--- config.mk ---
export PLATFORM = ihp-sg13g2
export DESIGN_NAME = register_file
export DESIGN_NICKNAME = d
export VERILOG_FILES = /design/src/rtl/proc_pkg.sv /design/src/rtl/register_file_wb_latch.sv /design/src/rtl/register_file.sv
export SDC_FILE = /design/constraint.sdc
export NUM_CORES = 1
export LEC_CHECK = 0
export BUFFER_PORTS_ARGS = -buffer_cell sg13g2_buf_4
export CAP_MARGIN = 40
export CORE_MARGIN = 20
export CORE_UTILIZATION = 40
export DETAILED_ROUTE_END_ITERATION = 16
export PLACE_DENSITY_LB_ADDON = 0.2
export SLEW_MARGIN = 25
export SYNTH_ARGS = -nofsm -noshare
export SYNTH_HDL_FRONTEND = slang
export SYNTH_SLANG_ARGS = --single-unit
--- constraint.sdc ---
create_clock -name clk -period 1.4 [get_ports clk]
set_clock_uncertainty 0.15 [all_clocks]
set_input_delay 0.14 -clock clk [delete_from_list [all_inputs] [get_ports clk]]
set_output_delay 0.14 -clock clk [all_outputs]
set_load 0.05 [all_outputs]
--- src/rtl/proc_pkg.sv ---
// Shared processor constants: datapath widths and phase encoding.
package proc_pkg;

  localparam int unsigned DATA_W   = 16;
  localparam int unsigned ADDR_W   = 3;
  localparam int unsigned NUM_REGS = 2 ** ADDR_W;
  localparam int unsigned PHASE_W  = 3;

  localparam logic [PHASE_W-1:0] PH_IF  = 3'd0;
  localparam logic [PHASE_W-1:0] PH_ID  = 3'd1;
  localparam logic [PHASE_W-1:0] PH_EX  = 3'd2;
  localparam logic [PHASE_W-1:0] PH_MEM = 3'd3;
  localparam logic [PHASE_W-1:0] PH_WB  = 3'd4;

endpackage

--- src/rtl/register_file_wb_latch.sv ---
// Pending write-back latch: captures the decoded write during MEM and
// holds it until the WB phase commits it.
//   clk, reset     : clock, synchronous active-high reset
//   capture        : load a new pending write (MEM phase)
//   commit         : WB phase; clears the pending flag once consumed
//   write_add/data : write-back index and result
//   write_en       : decode's write-back enable
//   p_add, p_data  : held write-back index and data
//   wb_pending     : a captured write awaits commit
module wb_latch
  import proc_pkg::*;
(
  input  logic              clk,
  input  logic              reset,
  input  logic              capture,
  input  logic              commit,
  input  logic [ADDR_W-1:0] write_add,
  input  logic [DATA_W-1:0] write_data,
  input  logic              write_en,
  output logic [ADDR_W-1:0] p_add,
  output logic [DATA_W-1:0] p_data,
  output logic              wb_pending
);

  logic p_valid;

  // Last capture wins; a capture without enable cancels any pending write.
  always_ff @(posedge clk) begin
    if (reset) begin
      p_add   <= '0;
      p_data  <= '0;
      p_valid <= 1'b0;
    end else if (capture) begin
      p_add   <= write_add;
      p_data  <= write_data;
      p_valid <= write_en;
    end else if (commit) begin
      p_valid <= 1'b0;
    end
  end

  assign wb_pending = p_valid;

endmodule

--- src/rtl/register_file.sv ---
// Eight-entry general-purpose register file with registered read ports,
// a pending write-back latch and read bypass from the committing write.
//   clk, reset               : clock, synchronous active-high reset
//   phase                    : processor phase (IF/ID/EX/MEM/WB, 5-7 idle)
//   read_add_a, read_add_b   : operand indices, sampled in ID
//   write_add, writeOrder,
//   write_data               : write-back request, captured in MEM
//   read_data_a, read_data_b : registered operands
//   wb_pending               : a captured write awaits commit
module register_file
  import proc_pkg::*;
(
  input  logic               clk,
  input  logic               reset,
  input  logic [PHASE_W-1:0] phase,
  input  logic [ADDR_W-1:0]  read_add_a,
  input  logic [ADDR_W-1:0]  read_add_b,
  input  logic [ADDR_W-1:0]  write_add,
  input  logic               writeOrder,
  input  logic [DATA_W-1:0]  write_data,
  output logic [DATA_W-1:0]  read_data_a,
  output logic [DATA_W-1:0]  read_data_b,
  output logic               wb_pending
);

  logic [DATA_W-1:0] regs [NUM_REGS];
  logic [ADDR_W-1:0] p_add;
  logic [DATA_W-1:0] p_data;
  logic              rd_en;
  logic              wr_en;
  logic [DATA_W-1:0] byp_a;
  logic [DATA_W-1:0] byp_b;

  wb_latch u_wb_latch (
    .clk        (clk),
    .reset      (reset),
    .capture    (phase == PH_MEM),
    .commit     (phase == PH_WB),
    .write_add  (write_add),
    .write_data (write_data),
    .write_en   (writeOrder),
    .p_add      (p_add),
    .p_data     (p_data),
    .wb_pending (wb_pending)
  );

  // Kept as discrete nets so a read can be injected alongside a commit.
  assign rd_en = (phase == PH_ID);
  assign wr_en = (phase == PH_WB) && wb_pending;

  // A read colliding with the committing write returns the new value.
  always_comb begin
    byp_a = regs[read_add_a];
    byp_b = regs[read_add_b];
    if (wr_en && (p_add == read_add_a)) byp_a = p_data;
    if (wr_en && (p_add == read_add_b)) byp_b = p_data;
  end

  // Array and read ports.
  always_ff @(posedge clk) begin
    if (reset) begin
      for (int i = 0; i < int'(NUM_REGS); i++) regs[i] <= '0;
      read_data_a <= '0;
      read_data_b <= '0;
    end else begin
      if (wr_en) regs[p_add] <= p_data;
      if (rd_en) begin
        read_data_a <= byp_a;
        read_data_b <= byp_b;
      end
    end
  end

endmodule

* Yosys cells after proc, flatten, opt, wreduce, memory -nomap -nowiden *
Memories as Yosys holds them, arrays and structs flattened. A register that Yosys moved wholly into a read port is not among the register bits.
Index checks and enable logic that the tools add are counted.

storage, ports and cells
  memories kept = 1
  RAM bits = 128
  bits in registers = 20
  output and inout port bits = 33
  input port bits = 31
  logic and storage cells = 20

cells by class
  eq/ne operators = 3
  reduce and logical (&&, ||, !) cells = 3
  multiplexer cells = 10

memories
  name  words  width  rd ports  clocked after memory_dff  write ports  line                 source
  regs  8      16     2         2                         8            register_file.sv:26  logic [DATA_W-1:0] regs [NUM_REGS];

operator list
  operator            number
  $mux 16             1
  $reduce_or 16->1    1
  $mux 1              8
  $eq 3x1->1 const B  1
  $eq 3x2->1 const B  1
  $eq 3x3->1 const B  1
  $mux 3              1
  $reduce_bool 2->1   1
  $logic_and 1x1->1   1

* Longest topological paths before layout *
Gate-level depths: netlist of run 1.

  depth in word-level cells = 7
  depth in mapped cells = 6

* Cells and area by module *
A second synthesis of run 1 with hierarchy kept.

unflattened totals
  cells, all modules = 972
  area, all modules = 18,173.0 um^2

modules (own cells, without submodules)
  module         instances  area each (um^2)  cells an instance
  register_file  1          16,565.5          884
  wb_latch       1          1,607.6           88

* Least setup slack after synthesis of run 1 *
Ideal clock, no wire load.

  kind = register -> register
  from = reg u_wb_latch.p_valid, in the netlist u_wb_latch.wb_pending
  to = mem regs[7][10]
  buffers on the path = 2
  arrival = 1.105 ns
  library setup time = 0.122 ns
  slack = 0.023 ns
  stages on the path, launching flop included = 7
  data required time = 1.128 ns
  cells stage by stage = dfrbpq_1 -> nand2b_1 -> nor4_2 -> and3_1 -> buf_8 -> buf_8 -> mux2_1

RTL lines
  element                 line                          source
  from (decl)             register_file_wb_latch.sv:25  logic p_valid;
  from (signal assigned)  register_file_wb_latch.sv:36  p_valid <= write_en;
  to (decl)               register_file.sv:26

==> out/metrics.csv, run 1 <==
metric,value,unit
synth_area,18090,µm²
swShare,0.1686,
overflow,0,
coreArea,44110,µm²
p_leak,1468,nW
critPathMaxFanout,1,
p_clk_frac,0.391,
critPathArrivalTime,1450,ps
peakVddDrop,8.532,mV
synth-compound-area-share,0.1068,
diodes,0,
drive_gt1_frac,0.1226,
synth_comb_area_leader,multiplexers,
die_h,252.7,µm
area_growth,27.20,%
cts_tree,done,
regArea,8818,µm²
synth_ff_type,dfrbpq_1,
fin_setup_tns,0,ps
multiInputGateArea,8292,µm²
path_class,input pin to flip-flop,
antenna_found_initial,0,
yosysMostFrequentCell,dfrbpq_1,
synthCells,971,
port-buffer-count,63,
dp_cells,1265,
nWellTaps,0,
drt_iter0_drc,235,
ios,64,
clockBufferDepth,3,
num-fill-cells,2474,
grt_pass1_wl,54780,µm
via_per_inst,5.479,
use_metal4,0,
yosys.area_share.simple,0.1553,
fin_area,23010,µm²
synth_top_area_share,0.4875,
metal2_usage,0.1589,
root_buffer,buf_8,
rsz0062_at_grt,true,
ys_warn_count,1,
finalNetCount,1383,
fmax,745.1,MHz
grt_pass1_vias,8074,
drv_fanout,1,
cts_sinks,180,
die-width,252.7,µm
synth.avg_cell_area,18.63,µm²
slowest_stage,dlygate4sd3_1,
top_usage_layer,Metal2,
cp_common_cell,dlygate4sd3_1,
route.detailed.drc,0,
utilization,0.5217,
p_seq_frac,0.541,
min_path_type,input pin to flip-flop,
drt-wirelength-per-cell,26.18,µm
clkLatencyLatePin,370,ps
cp_cell_sequence,dlygate4sd3_1 > buf_4 > nand2_1 > dlygate4sd3_1 > a21oi_1 > dlygate4sd3_1,
yosys-top-cells-count,"dfrbpq_1 (180), o21ai_1 (160), nor2b_1 (132)",
start_util,0.4101,
routed_wl,35660,µm
pwr-share-comb,0.068,
violations,fanout limit,
report.final.slew_viol_count,0,
crit_family,buffers and inverters,
grt_use_metal3,0.1382,
cp-end-kind,flip-flop,
grt_max_degree,17,
num_rows,55,
startpoint_type,input pin,
synthMuxAreaShare,0.1958,
htreeDepth,5,
ant_nets,0,
ys_seq_area_frac,0.4875,
synthDistinctLibCells,22,
drv_cap,0,
pre_cts_slack,10.87,ps
status,"complete, but fails checks",
holdWs,38.40,ps
finalPower,13.06,mW
finalSetupViolCount,0,
grt_usage,0.07396,
drt_first_pass_iters,5,
setup_slack,57.82,ps
netlist_top_cells_area,"dfrbpq_1 (49%), mux2_1 (13%), o21ai_1 (8.0%), mux4_1 (6.7%), nor2b_1 (6.6%)",
min_period,1342,ps
max_stage_delay,380,ps
pwr_density_cell,567.4,nW/µm²
tightest_slew,244.1,ps
cp_num_buf_inv,4,
cp.required,1500,ps
maxSlewHeadroom,0.9026,
hpwl,26990,µm
synth-seq-cells,180,
cts_inserted_buffers,49,
period_share,0.9587,
vias,7462,
p_sw,2.201,mW
gp_congestion,0.5198,
layout.cells.non_filler,1362,
dieArea,63840,µm²
cts_setup_buffers,0,
p_int,10.85,mW
final_hold_viol_count,0,
yosysTopAreaCell,dfrbpq_1,
post_dp_cell_area,20820,µm²
synth-xor-area-share,0,
clk_pin_slew_worst_paths,30,ps
==> timing repair <==
| action | in CTS | in global routing |
|---|---|---|
| setup endpoints to repair | 0 | 75 |
| endpoints found under the hold margin | 33 | 0 |
| hold buffers | 36 | 0 |
| gates resized for setup | 0 | 7 |
==> routing by layer <==
metal / routed length [µm] / vias to the layer above
Metal1: - / 4091
Metal2: 16970 / 3308
Metal3: 18400 / 57
Metal4: 278 / 6
Metal5: 14 / -
==> final timing paths <==
kind | startpoint | endpoint | slack (ps) | depth (start not counted)
setup reg to reg | u_wb_latch.wb_pending$_SDFFE_PP0P_ | regs[2][7]$_SDFFCE_PN0P_ | 110 | 5
setup / recovery | write_add[2] | u_wb_latch.p_add[2]$_SDFFE_PP0P_ | 60 | 6
hold reg to reg | u_wb_latch.p_data[5]$_SDFFE_PP0P_ | u_wb_latch.p_data[5]$_SDFFE_PP0P_ | 140 | 2
hold / removal | reset | regs[1][5]$_SDFFCE_PN0P_ | 40 | 4
==> worst min-delay path: stages <==
cell and delay, ps:
buf_4 80, buf_2 140, nor2b_1 50, mux2_1 100
==> final cells by class <==
class                           count  area share
Clock buffer                       49     0.06537
Tie cell                          180     0.05677
Sequential cell                   180      0.3832
Inverter                            3   0.0007097
Multi-Input combinational cell    688      0.3604
Timing Repair Buffer              250      0.1307
Clock inverter                     12    0.002839
==> power by group through the flow <==
stage | Combinational (mW) | Clock, mW | Sequential [mW]
2_1_floorplan | 0.458 | 0 | 7.19
3_3_place_gp | 0.817 | 0 | 7.13
3_5_place_dp | 0.822 | 0 | 7.13
4_1_cts | 0.884 | 5.16 | 7.06
5_1_grt | 0.968 | 5.39 | 7.07
6_report | 0.885 | 5.11 | 7.06
==> state kept, by name, indices dropped and copies added, names as in the netlist <==
signal and flops:
read_data_a 16, read_data_b 16, regs 128, u_wb_latch.p_add 3, u_wb_latch.p_data 16, u_wb_latch.wb_pending 1
==> cell usage in the layout (no fill, tap or decap) <==
| cell | instances |
|---|---|
| o21ai_1 | 160 |
| and2_1 | 1 |
| buf_16 | 18 |
| inv_1 | 15 |
| nor4_1 | 1 |
| nor2b_1 | 132 |
| buf_8 | 47 |
| dlygate4sd3_1 | 36 |
| nand2_1 | 44 |
| nand2_2 | 1 |
| tiehi | 180 |
| buf_1 | 101 |
| nand3_1 | 1 |
| mux2_1 | 128 |
| nand2b_1 | 128 |
| and3_1 | 1 |
| nor4_2 | 2 |
| nor2_1 | 2 |
| buf_4 | 71 |
| a21oi_1 | 53 |
| mux4_1 | 32 |
| nand2b_2 | 2 |
| dfrbpq_1 | 180 |
| buf_2 | 26 |
==> logic make-up (layout without fill, tap and decap cells) <==
group,count (synthesis),count (layout)
buf+inv,102,314
simple gates,315,315
mux,160,160
compound gates,213,213
other cells,1,180
flops,180,180
Power figures use the tool's default switching activity.
==> inputs of run 2 (changes only) <==
BUFFER_PORTS_ARGS = -buffer_cell sg13g2_buf_2   (was -buffer_cell sg13g2_buf_4)
==> run 2 against run 1 <==
  * The run still ends with fanout limit unresolved
  * Cell count shrank 0.81%
  * Register-to-register slack worse by 30 ps
  * Die area unchanged
  * Count of clock-buffer cells in the layout stayed put
  * Sequential power about the same
  * Clock power about the same
  * Setup slack better by 22 ps
  * Sequential share of layout area increased by 0.67 points
  * Flip-flop and latch count did not move
  * Power shrank 0.36%
  * Non-clock buffer count down 11
  * Combinational power decreased by 4.0%
  * Critical path type is now flip-flop to flip-flop
==> out/metrics.csv, run 2 (synthesized netlist as in run 1, its figures left out) <==
metric,value,unit,change
status,"complete, but fails checks",,
htreeDepth,5,,unchanged
port-buffer-count,63,,unchanged
period_share,0.9431,,-0.01558
root_buffer,buf_8,,
worstHoldStart,read_add_b[0],,
wl_metal3,17890,µm,-2.8%
cp-end-kind,flip-flop,,
critPathArrivalTime,1420,ps,-30 ps
dieArea,63840,µm²,unchanged
cts_sinks,180,,unchanged
tightest_slew,244.6,ps,+0.5116 ps
finalSetupViolCount,0,,unchanged
cts_inserted_buffers,49,,unchanged
critPathMaxFanout,5,,+4
wl_metal4,269,µm,-3.2%
metal2_usage,0.1583,,-0.0006085
timing.rr.end,regs[7][12]$_SDFFCE_PN0P_,,
coreArea,44110,µm²,unchanged
cts_tree,done,,
grt_max_degree,17,,unchanged
grt_usage,0.07246,,-0.001503
finalNetCount,1372,,-0.80%
drt_first_pass_iters,4,,-1
hpwl,25630,µm,-5.0%
min_period,1320,ps,-21.81 ps
clk_pin_slew_worst_paths,30,ps,about the same
drt-metal2-wl,16710,µm,-1.5%
rrSetupSlack,80,ps,-30 ps
crit_path_start,u_wb_latch.wb_pending$_SDFFE_PP0P_,,
drv_fanout,1,,unchanged
startpoint_type,flip-flop,,
fin_area,22610,µm²,-1.7%
drt-wirelength-per-cell,25.81,µm,-1.4%
vias,7450,,-0.16%
clkLatencyLatePin,370,ps,about the same
dp_cells,1256,,-0.71%
reg2reg_from,u_wb_latch.wb_pending$_SDFFE_PP0P_,,
fmax,757.4,MHz,+1.7%
nWellTaps,0,,unchanged
die-width,252.7,µm,unchanged
worstHoldEndpoint,read_data_b[3]$_SDFFE_PP0P_,,
route.detailed.drc,0,,unchanged
start_util,0.4101,,unchanged
num_rows,55,,unchanged
fin_setup_tns,0,ps,unchanged
largest_reg_flops,128,,unchanged
final_hold_viol_count,0,,unchanged
grt_pass1_wl,53970,µm,-1.5%
layout.cells.non_filler,1351,,-0.81%
antenna_found_initial,0,,unchanged
reg2regPathDepth,5,,unchanged
top_usage_layer,Metal2,,
overflow,0,,unchanged
die_h,252.7,µm,unchanged
violations,fanout limit,,
rsz0062_at_grt,true,,
drive_gt1_frac,0.1295,,+0.006920
cts_setup_buffers,0,,unchanged
pwr_density_cell,575.2,nW/µm²,+1.4%
routed_wl,34870,µm,-2.2%
post_dp_cell_area,20480,µm²,-1.7%
grt_pass1_vias,7960,,-1.4%
path_class,flip-flop to flip-flop,,
area_growth,25.02,%,
holdWs,66.83,ps,+28.42 ps
gp_congestion,0.5212,,+0.27%
worstHoldPathCells,3,,-1
report.final.slew_viol_count,0,,unchanged
ios,64,,unchanged
ant_nets,0,,unchanged
maxSlewHeadroom,0.9024,,about the same
utilization,0.5127,,-0.008967
diodes,0,,unchanged
p_leak,1482,nW,+0.97%
use_metal4,0,,unchanged
via_per_inst,5.514,,+0.65%
peakVddDrop,8.525,mV,about the same
clockBufferDepth,3,,unchanged
cp.required,1500,ps,about the same
regMostFlops,regs,,
grt_use_metal3,0.1334,,-0.004853
min_path_type,input pin to flip-flop,,
drv_cap,0,,unchanged
final_cell_mix,"dfrbpq_1 (180), tiehi (180), o21ai_1 (160)",,
drt_iter0_drc,333,,+42%
run 2: worst max path at each step:
stage / endpoint / slack (ps) / depth (start not counted)
3_5_place_dp: regs[7][11]$_SDFFCE_PN0P_ / 20 / 6
5_1_grt: regs[1][10]$_SDFFCE_PN0P_ / -10 / 6
2_1_floorplan: regs[7][10]$_SDFFCE_PN0P_ / 20 / 6
3_3_place_gp: regs[7][13]$_SDFFCE_PN0P_ / 40 / 6
6_report: regs[7][12]$_SDFFCE_PN0P_ / 80 / 5
4_1_cts: regs[7][11]$_SDFFCE_PN0P_ / 50 / 5
run 2: power by group:
group	switching, mW	internal, mW
Sequential	0.0214	7.04
Combinational	0.490	0.360
Clock	1.68	3.42
Total	2.19	10.8
run 2: critical path: stages, from the launching register on:
cell      delay [ps]
dfrbpq_1         210
nand2b_1         110
nor4_2           140
and3_1           290
buf_8            140
mux2_1           150
run 2: what timing repair did:
item                                    CTS  global route
endpoints found under the setup margin    0            22
resized for setup                         0             3
endpoints found under the hold margin    24             0
hold buffers                             34             0
run 2: through the flow:
step / setup slack [ps] / power [mW]
after floorplan: 23.25 / 7.649
after global placement: 36.40 / 7.913
after detailed placement: 23.72 / 7.918
after CTS: 50.68 / 13.07
after global routing: -11.93 / 13.39
final: 79.63 / 13.01
run 2: cell type report:
class	instances	area, µm²
clock buffer	49	1504
clock inverter	12	65.32
fill	2500	21490
inverter	3	16.33
multi-input combinational	688	8283
sequential	180	8818
tie	180	1306
timing repair buffer	239	2622
run 2: routing by layer:
layer / share of wire / up-vias
Metal3: 0.51 / 63
Metal2: 0.48 / 3315
Metal5: 0 / -
Metal1: - / 4072
Metal4: 0.0077 / 0
==> inputs of run 3 (changes only) <==
CTS_CLUSTER_DIAMETER = 100   (was not set)
RECOVER_POWER = 25   (was not set)
==> run 3 against run 2 <==
  * Flip-flop and latch count unchanged
  * Highest routed layer unchanged
  * Largest cell class unchanged
  * Power about the same
  * Count of clock-buffer cells in the layout unchanged
  * Critical endpoint unchanged
  * Critical path depth unchanged
  * The run still ends with fanout limit unresolved
  * Final area down 0.22%
==> out/metrics.csv, run 3 (synthesized netlist as in run 1, its figures left out) <==
metric,value,unit,change
violations,fanout limit,,
dieArea,63840,µm²,unchanged
cts_tree,done,,
diodes,0,,unchanged
ant_nets,0,,unchanged
area_growth,24.74,%,
rsz0062_at_grt,true,,
p_leak,1482,nW,about the same
gp_congestion,0.5212,,unchanged
cp.required,1500,ps,about the same
drive_gt1_frac,0.1095,,-0.01999
overflow,0,,unchanged
htreeDepth,5,,unchanged
ios,64,,unchanged
root_buffer,buf_8,,
hpwl,25630,µm,unchanged
num-fill-cells,2507,,+0.28%
finalNetCount,1372,,unchanged
drt-wirelength-per-cell,25.74,µm,-0.27%
p_int,10.81,mW,about the same
port-buffer-count,63,,unchanged
min_path_type,input pin to flip-flop,,
cp-end-kind,flip-flop,,
drv_cap,0,,unchanged
drt_first_pass_iters,4,,unchanged
drt_iter0_drc,304,,-8.7%
via_per_inst,5.516,,about the same
period_share,0.9429,,about the same
maxSlewHeadroom,0.9015,,-0.0009310
startpoint_type,flip-flop,,
final_cell_mix,"dfrbpq_1 (180), tiehi (180), o21ai_1 (160)",,
p_seq_frac,0.543,,about the same
routed_wl,34770,µm,-0.27%
min_period,1320,ps,-0.3460 ps
clockBufferDepth,3,,unchanged
p_clk_frac,0.392,,about the same
clkLatencyLatePin,370,ps,about the same
largest_reg_flops,128,,unchanged
fin_setup_tns,0,ps,unchanged
cts_setup_buffers,0,,unchanged
report.final.slew_viol_count,0,,unchanged
peakVddDrop,8.466,mV,-0.69%
drv_fanout,1,,unchanged
die-width,252.7,µm,unchanged
swShare,0.1685,,about the same
critPathArrivalTime,1420,ps,about the same
finalSetupViolCount,0,,unchanged
clk_pin_slew_worst_paths,30,ps,about the same
grt_pass1_vias,7960,,unchanged
antenna_found_initial,0,,unchanged
worstHoldStart,read_add_b[0],,
path_class,flip-flop to flip-flop,,
crit_path_start,u_wb_latch.wb_pending$_SDFFE_PP0P_,,
vias,7452,,+0.027%
critPathMaxFanout,5,,unchanged
grt_pass1_wl,53970,µm,unchanged
tightest_slew,247.0,ps,+2.334 ps
die_h,252.7,µm,unchanged
grt_usage,0.07246,,unchanged
rrSetupSlack,80,ps,about the same
num_rows,55,,unchanged
cts_sinks,180,,unchanged
status,"complete, but fails checks",,
pwr_density_cell,576.1,nW/µm²,+0.16%
coreArea,44110,µm²,unchanged
p_sw,2.190,mW,about the same
reg2reg_from,u_wb_latch.wb_pending$_SDFFE_PP0P_,,
regMostFlops,regs,,
layout.cells.non_filler,1351,,unchanged
pwr-share-comb,0.065,,about the same
timing.rr.end,regs[7][12]$_SDFFCE_PN0P_,,
grt_max_degree,17,,unchanged
fmax,757.6,MHz,about the same
nWellTaps,0,,unchanged
cp-endpoint,regs[7][12]$_SDFFCE_PN0P_,,
reg2regPathDepth,5,,unchanged
route.detailed.drc,0,,unchanged
dp_cells,1256,,unchanged
cts_inserted_buffers,49,,unchanged
final_hold_viol_count,0,,unchanged
start_util,0.4101,,unchanged
[run 3: repair_timing]
action                                 in CTS  in global routing
resized for setup                           0                  3
setup endpoints to repair                   0                 22
hold buffers                               34                  0
endpoints found under the hold margin      24                  0
[run 3: how the worst min path moves through the flow]
stage                                               to  slack [ps]  cells past startpoint
detailed placement   u_wb_latch.p_data[6]$_SDFFE_PP0P_         140                      2
floorplan             u_wb_latch.p_add[0]$_SDFFE_PP0P_         100                      2
global route               read_data_b[3]$_SDFFE_PP0P_          30                      3
CTS                        read_data_b[3]$_SDFFE_PP0P_          40                      3
finish                     read_data_b[3]$_SDFFE_PP0P_          70                      3
global placement    u_wb_latch.p_data[15]$_SDFFE_PP0P_         140                      2
[run 3: worst max-delay path: stages (launching register included)]
cell	delay, ps
dfrbpq_1	210
nand2b_1	110
nor4_2	140
and3_1	290
buf_8	140
mux2_1	150
[run 3: final cells by class]
type	count	area, µm²	area share
Sequential cell	180	8818	0.3908
Multi-Input combinational cell	688	8283	0.3670
Inverter	3	16.33	0.0007236
Clock inverter	12	65.32	0.002895
Tie cell	180	1306	0.05789
Clock buffer	49	1504	0.06666
Timing Repair Buffer	239	2573	0.1140
[run 3: through the flow]
| step | instance area (µm²) | utilization | hold slack, ps | power [mW] | setup WS [ps] |
|---|---|---|---|---|---|
| after floorplan | 19390 | - | 95.76 | 7.649 | 23.25 |
| after CTS | 22600 | 0.5124 | 37.90 | 13.07 | 50.68 |
| final | 22570 | 0.5116 | 68.99 | 13.00 | 79.98 |
| after detailed placement | 20480 | 0.4643 | 142.4 | 7.918 | 23.72 |
| after global routing | 22570 | 0.5116 | 29.73 | 13.38 | -11.93 |
| after global placement | 20480 | 0.4643 | 136.7 | 7.913 | 36.40 |
[run 3: metal layers]
layer   track usage  up-vias  wire [µm]
Metal3       0.1334       66      17830
Metal2       0.1583     3313      16620
Metal1            -     4073          -
Metal5            0        -          0
Metal4            0        0        316
[run 3: power groups by stage]
stage                     Combinational (mW)  Sequential [mW]  Clock [mW]
final                                  0.841             7.06        5.10
after global routing                   0.925             7.06        5.39
after CTS                              0.848             7.06        5.16
after detailed placement               0.792             7.13           0
after global placement                 0.788             7.12           0
after floorplan                        0.458             7.19           0
